The PDK used here is IHP SG13G2 with a modified .lib file: the timing, capacitance and power values were changed, while the .lef, .gds and wire RC files are unchanged. All results below are for the modified .lib, and differ from what the original PDK gives.

[src/rtl/instruction_fetch.sv]
// Instruction fetch stage: samples the PC, issues one outstanding read to
// instruction memory, captures the returned word and hands it to decode over
// a valid/ready handshake, pulsing the PC to advance by one per fetch.
//
// Ports:
//   clock, reset_enable         rising-edge clock, async active-high reset
//   fetch_enable, flush         fetch permission (level), synchronous flush
//   pc_value                    current PC
//   pc_update_enable/value      one-cycle PC increment request (+1)
//   mem_addr, mem_read_enable   read address and one-cycle read strobe
//   mem_ready, mem_data         memory response
//   instruction, instruction_addr, instruction_valid, decode_ready
//                               decode-side handshake
//   fetch_error                 sticky memory timeout flag
module instruction_fetch #(
  parameter int unsigned WORD_SIZE      = 16,
  parameter int unsigned MEM_ADDR_SIZE  = 8,
  parameter int unsigned TIMEOUT_CYCLES = 15
) (
  input  logic                     clock,
  input  logic                     reset_enable,
  input  logic                     fetch_enable,
  input  logic                     flush,
  input  logic [MEM_ADDR_SIZE-1:0] pc_value,
  output logic                     pc_update_enable,
  output logic [WORD_SIZE-1:0]     pc_update_value,
  output logic [MEM_ADDR_SIZE-1:0] mem_addr,
  output logic                     mem_read_enable,
  input  logic                     mem_ready,
  input  logic [WORD_SIZE-1:0]     mem_data,
  output logic [WORD_SIZE-1:0]     instruction,
  output logic [MEM_ADDR_SIZE-1:0] instruction_addr,
  output logic                     instruction_valid,
  input  logic                     decode_ready,
  output logic                     fetch_error
);

  // One spare bit so the counter cannot wrap before reaching a 255 limit.
  localparam int unsigned     CNT_W   = 9;
  localparam logic [CNT_W-1:0] TIMEOUT = CNT_W'(TIMEOUT_CYCLES);

  typedef enum logic [2:0] {
    IDLE,
    FETCH,
    WAIT_MEM,
    HOLD,
    DRAIN
  } state_t;

  state_t                   state;
  logic [CNT_W-1:0]         wait_cnt;
  logic [CNT_W-1:0]         wait_cnt_inc_c;
  logic                     timeout_c;
  logic [MEM_ADDR_SIZE-1:0] next_pc_c;

  assign wait_cnt_inc_c = wait_cnt + CNT_W'(1);
  assign timeout_c      = (wait_cnt_inc_c >= TIMEOUT);

  // A handshake in the first HOLD cycle coincides with the PC increment
  // landing, so pc_value is still the old PC; forward the pending +1.
  assign next_pc_c = pc_value + MEM_ADDR_SIZE'(pc_update_enable);

  // Fetch FSM with registered outputs.
  always_ff @(posedge clock or posedge reset_enable) begin
    if (reset_enable) begin
      state             <= IDLE;
      wait_cnt          <= '0;
      pc_update_enable  <= 1'b0;
      pc_update_value   <= '0;
      mem_addr          <= '0;
      mem_read_enable   <= 1'b0;
      instruction       <= '0;
      instruction_addr  <= '0;
      instruction_valid <= 1'b0;
      fetch_error       <= 1'b0;
    end else begin
      mem_read_enable  <= 1'b0;
      pc_update_enable <= 1'b0;
      pc_update_value  <= '0;

      case (state)
        IDLE: begin
          if (flush) begin
            instruction_valid <= 1'b0;
            fetch_error       <= 1'b0;
          end else if (fetch_enable && !fetch_error) begin
            state           <= FETCH;
            mem_read_enable <= 1'b1;
            mem_addr        <= next_pc_c;
            wait_cnt        <= '0;
          end
        end

        FETCH: begin
          wait_cnt <= '0;
          if (flush) begin
            // Request already issued: its response must be drained.
            instruction_valid <= 1'b0;
            fetch_error       <= 1'b0;
            state             <= DRAIN;
          end else begin
            state <= WAIT_MEM;
          end
        end

        WAIT_MEM: begin
          wait_cnt <= wait_cnt_inc_c;
          if (flush) begin
            fetch_error <= 1'b0;
            state       <= mem_ready ? IDLE : DRAIN;
          end else if (mem_ready) begin
            instruction       <= mem_data;
            instruction_addr  <= mem_addr;
            instruction_valid <= 1'b1;
            pc_update_enable  <= 1'b1;
            pc_update_value   <= WORD_SIZE'(1);
            state             <= HOLD;
          end else if (timeout_c) begin
            fetch_error <= 1'b1;
            state       <= IDLE;
          end
        end

        HOLD: begin
          if (flush) begin
            instruction_valid <= 1'b0;
            fetch_error       <= 1'b0;
            state             <= IDLE;
          end else if (decode_ready) begin
            instruction_valid <= 1'b0;
            if (fetch_enable) begin
              state           <= FETCH;
              mem_read_enable <= 1'b1;
              mem_addr        <= next_pc_c;
              wait_cnt        <= '0;
            end else begin
              state <= IDLE;
            end
          end
        end

        DRAIN: begin
          // Discard the flushed response; a lost response ends silently.
          wait_cnt <= wait_cnt_inc_c;
          if (mem_ready || timeout_c) begin
            state <= IDLE;
          end
        end

        default: state <= IDLE;
      endcase
    end
  end

endmodule

[config.mk]
export PLATFORM = ihp-sg13g2
export DESIGN_NAME = instruction_fetch
export DESIGN_NICKNAME = d
export VERILOG_FILES = /design/src/rtl/instruction_fetch.sv
export SDC_FILE = /design/constraint.sdc
export NUM_CORES = 1
export LEC_CHECK = 0
export ABC_AREA = 1
export BUFFER_PORTS_ARGS = -buffer_cell sg13g2_buf_2
export CORE_MARGIN = 17
export CORE_UTILIZATION = 50
export DETAILED_ROUTE_END_ITERATION = 12
export GPL_TIMING_DRIVEN = 0
export LIB_FILES = /design/modified/sg13g2_stdcell_typ_1p20V_25C.lib
export PLACE_DENSITY = 0.88
export SYNTH_ARGS = -nofsm -noshare
export SYNTH_HDL_FRONTEND = slang
export SYNTH_SLANG_ARGS = --single-unit
export TNS_END_PERCENT = 20
[constraint.sdc]
create_clock -name clock -period 1.2 [get_ports clock]
set_input_delay 0 -clock clock [delete_from_list [all_inputs] [get_ports clock]]
set_output_delay 0 -clock clock [all_outputs]
set_load 0.05 [all_outputs]
[ihp-sg13g2_excerpts/config.mk]
# Excerpt of ihp-sg13g2/config.mk
# A value set with ?= is a default, which the design's own settings replace.
export DONT_USE_CELLS += \
sg13g2_lgcp_1 \
sg13g2_sighold \
sg13g2_slgcp_1 \
sg13g2_dfrbp_2
export IO_PLACER_V ?= Metal2
export IO_PLACER_H ?= Metal3
export CORE_MARGIN ?= 17.5
export PLACE_DENSITY ?= 0.65
export MIN_ROUTING_LAYER    ?= Metal2
export MAX_ROUTING_LAYER    ?= Metal5
[ihp-sg13g2_excerpts/tech.lef]
# Excerpt of ihp-sg13g2/lef/sg13g2_tech.lef
LAYER Metal1
  TYPE ROUTING ;
  DIRECTION HORIZONTAL ;
  PITCH 0.42 ;
  WIDTH 0.16 ;
END Metal1
LAYER Metal2
  TYPE ROUTING ;
  DIRECTION VERTICAL ;
  PITCH 0.48 ;
  WIDTH 0.20 ;
END Metal2
LAYER Metal3
  TYPE ROUTING ;
  DIRECTION HORIZONTAL ;
  PITCH 0.42 ;
  WIDTH 0.20 ;
END Metal3
LAYER Metal4
  TYPE ROUTING ;
  DIRECTION VERTICAL ;
  PITCH 0.48 ;
  WIDTH 0.20 ;
END Metal4
LAYER Metal5
  TYPE ROUTING ;
  DIRECTION HORIZONTAL ;
  PITCH 0.42 ;
  WIDTH 0.20 ;
END Metal5
# Excerpt of ihp-sg13g2/lef/sg13g2_stdcell.lef
SITE CoreSite
  CLASS CORE ;
  SIZE 0.48 BY 3.78 ;
END CoreSite
[ihp-sg13g2_excerpts/setRC.tcl]
# Excerpt of ihp-sg13g2/setRC.tcl
# kohm/um and pF/um, for estimates until the routed wires are extracted.
set_layer_rc -layer Metal2 -resistance 2.53519E-03 -capacitance 1.69121E-04
set_layer_rc -layer Metal3 -resistance 1.54329E-03 -capacitance 1.82832E-04
set_layer_rc -layer Metal4 -resistance 6.31424E-04 -capacitance 1.66454E-04
set_layer_rc -layer Metal5 -resistance 6.84051E-04 -capacitance 8.57431E-05
set_wire_rc -signal -resistance 2.07259E-03 -capacitance 1.73072E-04
set_wire_rc -clock -resistance 2.48603E-03 -capacitance 1.44812E-04
[ihp-sg13g2_excerpts/modified/cells.lib]
/* modified .lib: these are not the original PDK's values */
/* An excerpt, not the whole library; the values are the modified ones that the flow read. Cells:
   for some kinds of gate, the type with the most total area after synthesis. Some cells of the
   worst setup path after layout are included. Delay tables are given for some arcs of that path,
   cut to the rows and columns near its slews and loads. Where several tables fit an arc's edges,
   the slowest sets its delay; tables that set no delay on this path are left out. Further tables
   are examples, with their first few index points only. Other cells, attributes and tables are
   omitted. */
/* /design/modified/sg13g2_stdcell_typ_1p20V_25C.lib (modified) */
library (sg13g2_stdcell_typ_1p20V_25C) {
  delay_model : table_lookup;
  capacitive_load_unit (1,pf);
  leakage_power_unit : "1pW";
  time_unit : "1ns";
  voltage_unit : "1V";
  input_threshold_pct_fall : 50;
  input_threshold_pct_rise : 50;
  nom_voltage : 1.2;
  output_threshold_pct_fall : 50;
  output_threshold_pct_rise : 50;
  slew_lower_threshold_pct_fall : 20;
  slew_lower_threshold_pct_rise : 20;
  slew_upper_threshold_pct_fall : 80;
  slew_upper_threshold_pct_rise : 80;
  power_lut_template (POWER_7x7ds1) {
    variable_1 : input_transition_time;
    variable_2 : total_output_net_capacitance;
  }
  lu_table_template (TIMING_DELAY_7x7ds1) {
    variable_1 : input_net_transition;
    variable_2 : total_output_net_capacitance;
  }
  power_lut_template (passive_POWER_7x1ds1) {
    variable_1 : input_transition_time;
  }
  cell (sg13g2_a21oi_1) {
    area : 9.072;
    cell_leakage_power : 243.836;
    pin (Y) {
      direction : "output";
      function : "!((A1*A2)+B1)";
      timing () {
        related_pin : "A1";
        timing_sense : negative_unate;
        timing_type : combinational;
        cell_rise (TIMING_DELAY_7x7ds1) {
          index_1 ("0.0186, 0.0966");
          index_2 ("0.001, 0.0234, 0.039");
          values ( \
            "0.0314298, 0.119731, 0.180053", \
            "0.048674, 0.141479, 0.202085" \
          );
        }
      }
    }
    pin (A1) {
      direction : "input";
      capacitance : 0.00340573;
    }
    pin (A2) {
      direction : "input";
      capacitance : 0.00344592;
    }
    pin (B1) {
      direction : "input";
      capacitance : 0.00325247;
    }
  }
  cell (sg13g2_and2_1) {
    area : 9.072;
    cell_leakage_power : 229.809;
    pin (X) {
      direction : "output";
      function : "(A*B)";
      timing () {
        related_pin : "A";
        timing_sense : positive_unate;
        timing_type : combinational;
        cell_rise (TIMING_DELAY_7x7ds1) {
          index_1 ("0.0186, 0.0966, 0.174");
          index_2 ("0.001, 0.0234, 0.039");
          values ( \
            "0.0430934, 0.0878033, 0.11621", \
            "0.0640167, 0.109359, 0.137717", \
            "0.0777472, 0.123627, 0.152131" \
          );
        }
      }
    }
    pin (A) {
      direction : "input";
      capacitance : 0.00223745;
    }
    pin (B) {
      direction : "input";
      capacitance : 0.00223179;
    }
  }
  cell (sg13g2_buf_1) {
    area : 7.2576;
    cell_leakage_power : 212.912;
    pin (X) {
      direction : "output";
      function : "A";
      timing () {
        related_pin : "A";
        timing_sense : positive_unate;
        timing_type : combinational;
        cell_fall (TIMING_DELAY_7x7ds1) {
          index_1 ("0.0186, 0.0966, 0.174");
          index_2 ("0.039, 0.0648");
          values ( \
            "0.112791, 0.158133", \
            "0.139897, 0.185275", \
            "0.156832, 0.202331" \
          );
        }
      }
    }
    pin (A) {
      direction : "input";
      capacitance : 0.00178808;
    }
  }
  cell (sg13g2_dfrbpq_1) {
    area : 48.9888;
    cell_leakage_power : 1143.56;
    pin (Q) {
      direction : "output";
      function : "IQ";
      timing () {
        related_pin : "CLK";
        timing_sense : non_unate;
        timing_type : rising_edge;
        cell_rise (TIMING_DELAY_7x7ds1) {
          index_1 ("0.0186, 0.0966");
          index_2 ("0.001, 0.0234, 0.039");
          values ( \
            "0.173506, 0.245927, 0.294008", \
            "0.21521, 0.288269, 0.336479" \
          );
        }
      }
    }
    pin (CLK) {
      direction : "input";
      capacitance : 0.00218805;
      internal_power () {
        rise_power (passive_POWER_7x1ds1) {
          index_1 ("0.0186, 0.0966");
          values ( \
            "0.0153551, 0.0148181" \
          );
        }
      }
    }
    pin (D) {
      direction : "input";
      capacitance : 0.0011215;
    }
    pin (RESET_B) {
      direction : "input";
      capacitance : 0.00401846;
    }
    ff (IQ,IQN) {
      clear : "RESET_B'";
      clocked_on : "CLK";
      next_state : "D";
    }
  }
  cell (sg13g2_inv_1) {
    area : 5.4432;
    cell_leakage_power : 97.0249;
    pin (Y) {
      direction : "output";
      function : "!(A)";
    }
    pin (A) {
      direction : "input";
      capacitance : 0.00255203;
    }
  }
  cell (sg13g2_inv_2) {
    area : 7.2576;
    pin (Y) {
      direction : "output";
      function : "!(A)";
      timing () {
        related_pin : "A";
        timing_sense : negative_unate;
        timing_type : combinational;
        cell_fall (TIMING_DELAY_7x7ds1) {
          index_1 ("0.0186, 0.0966");
          index_2 ("0.001, 0.0468");
          values ( \
            "0.0179949, 0.0745336", \
            "0.0355868, 0.121939" \
          );
        }
      }
    }
    pin (A) {
      direction : "input";
      capacitance : 0.00505064;
    }
  }
  cell (sg13g2_mux2_1) {
    area : 18.144;
    cell_leakage_power : 438.483;
    pin (X) {
      direction : "output";
      function : "(!S*A0)+(S*A1)";
      timing () {
        related_pin : "S";
        timing_sense : negative_unate;
        timing_type : combinational;
        when : "(A0 * !A1)";
        cell_rise (TIMING_DELAY_7x7ds1) {
          index_1 ("0.0966, 0.174, 0.3294");
          index_2 ("0.001, 0.0234");
          values ( \
            "0.180124, 0.264033", \
            "0.205183, 0.289061", \
            "0.240751, 0.324706" \
          );
        }
      }
      internal_power () {
        related_pin : "S";
        rise_power (POWER_7x7ds1) {
          index_1 ("0.0186, 0.0966, 0.174");
          index_2 ("0.001, 0.0234, 0.039");
          values ( \
            "0.0116183, 0.0121054, 0.0121406", \
            "0.0115014, 0.0119638, 0.0120386", \
            "0.0114614, 0.0118333, 0.0119121" \
          );
        }
      }
    }
    pin (A0) {
      direction : "input";
      capacitance : 0.00266933;
    }
    pin (A1) {
      direction : "input";
      capacitance : 0.00276923;
    }
    pin (S) {
      direction : "input";
      capacitance : 0.0048483;
    }
  }
  cell (sg13g2_nand2_1) {
    area : 7.2576;
    cell_leakage_power : 117.806;
    pin (Y) {
      direction : "output";
      function : "!(A*B)";
      timing () {
        related_pin : "A";
        timing_sense : negative_unate;
        timing_type : combinational;
        cell_fall (TIMING_DELAY_7x7ds1) {
          index_1 ("0.0186, 0.0966, 0.174");
          index_2 ("0.001, 0.0234");
          values ( \
            "0.0259284, 0.106762", \
            "0.0455208, 0.142415", \
            "0.0565645, 0.17303" \
          );
        }
      }
    }
    pin (A) {
      direction : "input";
      capacitance : 0.00219331;
    }
    pin (B) {
      direction : "input";
      capacitance : 0.00226337;
    }
  }
  cell (sg13g2_nor2_1) {
    area : 7.2576;
    cell_leakage_power : 143.458;
    pin (Y) {
      direction : "output";
      function : "!(A+B)";
      timing () {
        related_pin : "B";
        timing_sense : negative_unate;
        timing_type : combinational;
        cell_rise (TIMING_DELAY_7x7ds1) {
          index_1 ("0.0186, 0.0966, 0.174");
          index_2 ("0.001, 0.0234");
          values ( \
            "0.0357981, 0.169563", \
            "0.0589015, 0.20522", \
            "0.0713809, 0.238813" \
          );
        }
      }
    }
    pin (A) {
      direction : "input";
      capacitance : 0.0026758;
    }
    pin (B) {
      direction : "input";
      capacitance : 0.00256877;
    }
  }
  cell (sg13g2_o21ai_1) {
    area : 9.072;
    cell_leakage_power : 281.141;
    pin (Y) {
      direction : "output";
      function : "!((A1+A2)*B1)";
      timing () {
        related_pin : "A1";
        timing_sense : negative_unate;
        timing_type : combinational;
        cell_rise (TIMING_DELAY_7x7ds1) {
          index_1 ("0.0186, 0.0966, 0.174");
          index_2 ("0.001, 0.0234, 0.039");
          values ( \
            "0.0608258, 0.203501, 0.301195", \
            "0.086767, 0.232989, 0.330942", \
            "0.103634, 0.258226, 0.356537" \
          );
        }
      }
      internal_power () {
        related_pin : "B1";
        rise_power (POWER_7x7ds1) {
          index_1 ("0.0186, 0.0966");
          index_2 ("0.001, 0.0234, 0.039");
          values ( \
            "0.00146722, 0.00191215, 0.00190555", \
            "0.00133435, 0.00170767, 0.00174143" \
          );
        }
      }
    }
    pin (A1) {
      direction : "input";
      capacitance : 0.00293325;
    }
    pin (A2) {
      direction : "input";
      capacitance : 0.00290632;
    }
    pin (B1) {
      direction : "input";
      capacitance : 0.00279238;
    }
  }
  cell (sg13g2_tielo) {
    area : 7.2576;
    cell_leakage_power : 93.1353;
    pin (L_LO) {
      direction : "output";
      function : "0";
    }
  }
  cell (sg13g2_xnor2_1) {
    area : 14.5152;
    cell_leakage_power : 206.453;
    pin (Y) {
      direction : "output";
      function : "!(A^B)";
      timing () {
        related_pin : "A";
        timing_sense : non_unate;
        timing_type : combinational;
        cell_rise (TIMING_DELAY_7x7ds1) {
          index_1 ("0.0186, 0.0966");
          index_2 ("0.001, 0.0234, 0.039");
          values ( \
            "0.0375333, 0.128626, 0.190679", \
            "0.0565371, 0.150822, 0.213127" \
          );
        }
      }
    }
    pin (A) {
      direction : "input";
      capacitance : 0.00449743;
    }
    pin (B) {
      direction : "input";
      capacitance : 0.00407065;
    }
  }
}
Results with the modified .lib:
# Cells and area after synthesis, for the excerpt's cell types
# synth_cell_usage
cell_type,n,area_um2
dfrbpq_1,48,2351.5
mux2_1,19,344.7
o21ai_1,20,181.4
nand2_1,21,152.4
inv_1,23,125.2
buf_1,17,123.4
nor2_1,16,116.1
a21oi_1,8,72.6
xnor2_1,5,72.6
and2_1,7,63.5
inv_2,3,21.8
tielo,1,7.3
other types (18),49,540.7
all cells,237,4173.1

# Cell delays on the worst setup path of the routed design
# Loads are pin plus wire capacitance. Wire resistance can move a delay away from a plain table lookup.
# layout_launch
path_kind,register -> register
launch_clk_at_ns,0.1652
# layout_arcs
cell_type,pins,edges,input_wire_delay_ns,in_slew_ns,load_pF,arc_delay_ns
dfrbpq_1,CLK->Q,rise->rise,0.0000,0.0326,0.0180,0.2360
inv_2,A->Y,rise->fall,0.0001,0.0898,0.0176,0.0643
nor2_2,B->Y,fall->rise,0.0003,0.0464,0.0074,0.0596
nand2_1,A->Y,rise->fall,0.0000,0.0517,0.0085,0.0636
nor2_1,B->Y,fall->rise,0.0001,0.0543,0.0026,0.0566
nand2_1,A->Y,rise->fall,0.0000,0.0473,0.0158,0.0904
buf_4,A->X,fall->fall,0.0002,0.0878,0.0179,0.0848
buf_1,A->X,fall->fall,0.0002,0.0237,0.0475,0.1290
mux2_1,S->X,fall->rise,0.0003,0.1195,0.0037,0.1978
# layout_capture
arrival_time_ns,1.1488
required_time_ns,1.2312
path_slack_ns,0.0825

Results with the modified .lib:
==> results.py <==
metrics = {
    "setup_path": {
        "path_cells": "inv_2, nor2_2, nand2_1, nor2_1, nand2_1, buf_4, buf_1, mux2_1",
        "required_ns": 1.23,
        "cp_common_cell": "nand2_1",
        "crit_arrival_ns": 1.15,
        "critPathKind": "flop to flop",
        "path_buf_inv": 3,
        "crit_slowest_cell": "dfrbpq_1",
        "crit_family": "buffers and inverters",
        "worstPathMaxFanout": 8,
        "cp-start-kind": "flop",
        "end_kind": "flop",
        "slowest_delay_ns": 0.24,
    },
    "global_routing": {
        "grt-ovfl-total": 0,
        "grt_max_degree": 9,
        "grt_pass1_vias": 1873,
        "grtUsageTotal_pct": 7.28,
        "grt_pass1_wl_um": 12400,
        "antenna_found_initial": 0,
    },
    "floorplan": {
        "n_tap_cell": 0,
        "core.rowCount": 23,
        "die_w_um": 125,
        "coreArea_mm2": 0.00789,
        "start_util_pct": 52.9,
        "dieHeight_um": 125,
        "dieArea_mm2": 0.0157,
        "io_pins": 82,
    },
    "run_status": {
        "status": "finished clean",
    },
    "timing": {
        "fmax_mhz": 895,
        "final-setup-viol-count": 0,
        "min_period_ns": 1.12,
        "post-route-period-util_pct": 93.1,
        "rsz0062_at_grt": "false",
        "fin_ws_ns": 0.0825,
        "tightest_slew_ns": 0.216,
        "maxSlewViolCount": 0,
        "final_hold_viol_count": 0,
        "clock_skew_ns": 0.00283,
        "maxSlewHeadroom_pct": 91.4,
        "drv_fanout": 0,
    },
    "cells_and_area": {
        "seqCellArea_mm2": 0.00235,
        "area_growth_pct": 22.9,
        "multi_input_area_mm2": 0.00150,
        "fill_cells": 397,
        "fin_nets": 372,
        "instances_no_fill": 340,
        "insertedDiodeCount": 0,
        "final_layout_size_suffix_gt1_share_pct": 31.2,
    },
    "cts": {
        "cts.sinks": 48,
        "numCtsBuffers": 9,
        "clkTransAtPathRegs_ns": 0.03,
        "htree_levels": 3,
        "cts_max_path_buffers": 2,
        "root_buffer": "buf_4",
        "post-cts-setup-buffers": 0,
        "clk_latency_ns": 0.17,
        "cts_tree": "done",
    },
    "place": {
        "portBuffers": 66,
        "dp_cells": 329,
        "dpl.hpwl_um": 6430,
        "dp_slack_ns": 0.0715,
        "place_congestion": 0.522,
    },
    "routing": {
        "wire_per_inst_um": 23.5,
        "drtIter0Drc": 94,
        "drc": 0,
        "firstDrtPassIters": 4,
        "drtAntennaViolNets": 0,
        "vias_per_cell": 5.22,
        "routed_wl_um": 7980,
        "dr_total_vias": 1776,
    },
    "job": {
        "maxCapViolations": 0,
    },
    "logic_synthesis": {
        "syn_area_mm2": 0.00417,
        "synth_cell_types": 30,
        "ys_ff_latch": 48,
        "syn_avg_cell_area_um2": 17.6,
        "ys_seq_area_share_pct": 56.3,
        "synth_cells": 237,
        "yosys_warnings": 1,
    },
    "power": {
        "powerDensity_mw_per_mm2": 1480,
        "irDropWorstVdd_v": 0.0154,
        "power.total_mw": 7.59,
        "p_leak_nw": 352,
    },
    "min_path": {
        "hold_class": "primary input to flop",
    },
}
[state kept, by name, indices dropped and copies added, names as in the netlist]
signal and count:
instruction 16, wait_cnt 9, instruction_addr 8, mem_addr 8, state 3, fetch_error 1, instruction_valid 1, mem_read_enable 1
pc_update_value 1
[layer usage]
layer / routed length [um] / track usage [%] / share of wire [%] / up-vias
Metal5: 0 / 0 / 0 / -
Metal4: 101 / 0 / 1.3 / 0
Metal3: 3420 / 11.0 / 43 / 25
Metal2: 4460 / 19.1 / 56 / 772
Metal1: - / - / - / 979
[cell type report]
type	instances	share of cell area, %
tie cells	15	2.12
plain buffers	20	3.15
flip-flops and latches	48	45.9
inverters	27	3.08
multi-input cells	141	29.1
clock buffers	9	2.55
repair buffers	80	14.1
[through the flow]
| step | TNS [ns] | hold WS [ns] | util [%] | cell area, um2 |
|---|---|---|---|---|
| final | 0 | 0.0264 | 65.0 | 5130 |
| after global placement | -2.48 | 0.167 | 61.8 | 4870 |
| after global routing | 0 | 0.0176 | 65.0 | 5130 |
| after CTS | 0 | 0.0192 | 65.0 | 5120 |
| after detailed placement | 0 | 0.176 | 62.9 | 4960 |
| after floorplan | 0 | 0.101 | - | 4270 |
[logic make-up (layout without fill, tap and decap cells)]
group,count (synthesis),count (layout),share of synthesized area [%]
xor gates and xnor gates,8,8,2.78
muxes,19,19,8.26
AOI/OAI and AO/OA,31,31,7.00
DFF,48,48,56.3
and+or+nand+nor,83,83,17.8
buffers and inverters,47,136,7.65
other,1,15,0.174
[placed cells by master (no fill, tap or decap), types with 6 or more instances in the layout]
| master | instances |
|---|---|
| a21oi_1 | 8 |
| and2_1 | 7 |
| buf_1 | 27 |
| buf_2 | 69 |
| buf_4 | 11 |
| dfrbpq_1 | 47 |
| inv_1 | 23 |
| mux2_1 | 19 |
| nand2_1 | 21 |
| nand2_2 | 9 |
| nand3_1 | 9 |
| nor2_1 | 16 |
| nor2_2 | 6 |
| o21ai_1 | 20 |
| tielo | 15 |
[cells in the mapped netlist, drive strengths merged]
library cell | n | area [um2]
xor2 | 3 | 43.5
nand3b | 1 | 12.7
o21ai | 20 | 181
xnor2 | 5 | 72.6
nor2b | 4 | 47.2
a21o | 1 | 12.7
nand2b | 5 | 50.8
buf | 20 | 161
tielo | 1 | 7.26
a22oi | 1 | 10.8
nand2 | 30 | 250
a21oi | 9 | 87.1
mux2 | 19 | 345
nor3 | 4 | 43.5
nand3 | 9 | 81.6
inv | 27 | 158
and2 | 7 | 63.5
nor2 | 22 | 181
dfrbpq | 48 | 2350
nor4 | 1 | 10.9
[power by group]
group	switching [mW]	internal [mW]	total, mW
combinational	1.58	0.931	2.51
clock	0.281	0.386	0.667
sequential	0.199	4.22	4.42
total	2.06	5.53	7.59
[worst register-to-register path: cells and delay by family, from the launching register on]
kind                   cells  stage delay (ns)
buffers and inverters      3             0.28
and+or+nand+nor            4             0.27
muxes                      1             0.20
DFF                        1             0.24
[worst paths after layout]
| check | startpoint | to | slack, ns | cells past startpoint |
|---|---|---|---|---|
| worst max-delay path | state[1] | instruction[12] | 0.08 | 8 |
| worst min-delay path | flush | state[2] | 0.03 | 3 |
| worst max register to register | state[1] | instruction[12] | 0.08 | 8 |
| worst min register to register | wait_cnt[3] | wait_cnt[3] | 0.30 | 2 |
| max in group asynchronous | reset_enable | instruction[15] | 0.71 | 5 |
| min in group asynchronous | reset_enable | instruction_addr[6] | 0.25 | 4 |
[repair_timing]
action / in CTS / in global routing
setup endpoints to repair: 0 / 13
hold buffers: 2 / 0
endpoints found under the hold margin: 2 / 0
gates resized for setup: 0 / 3
Note: power is estimated with default switching activity, not from simulation.
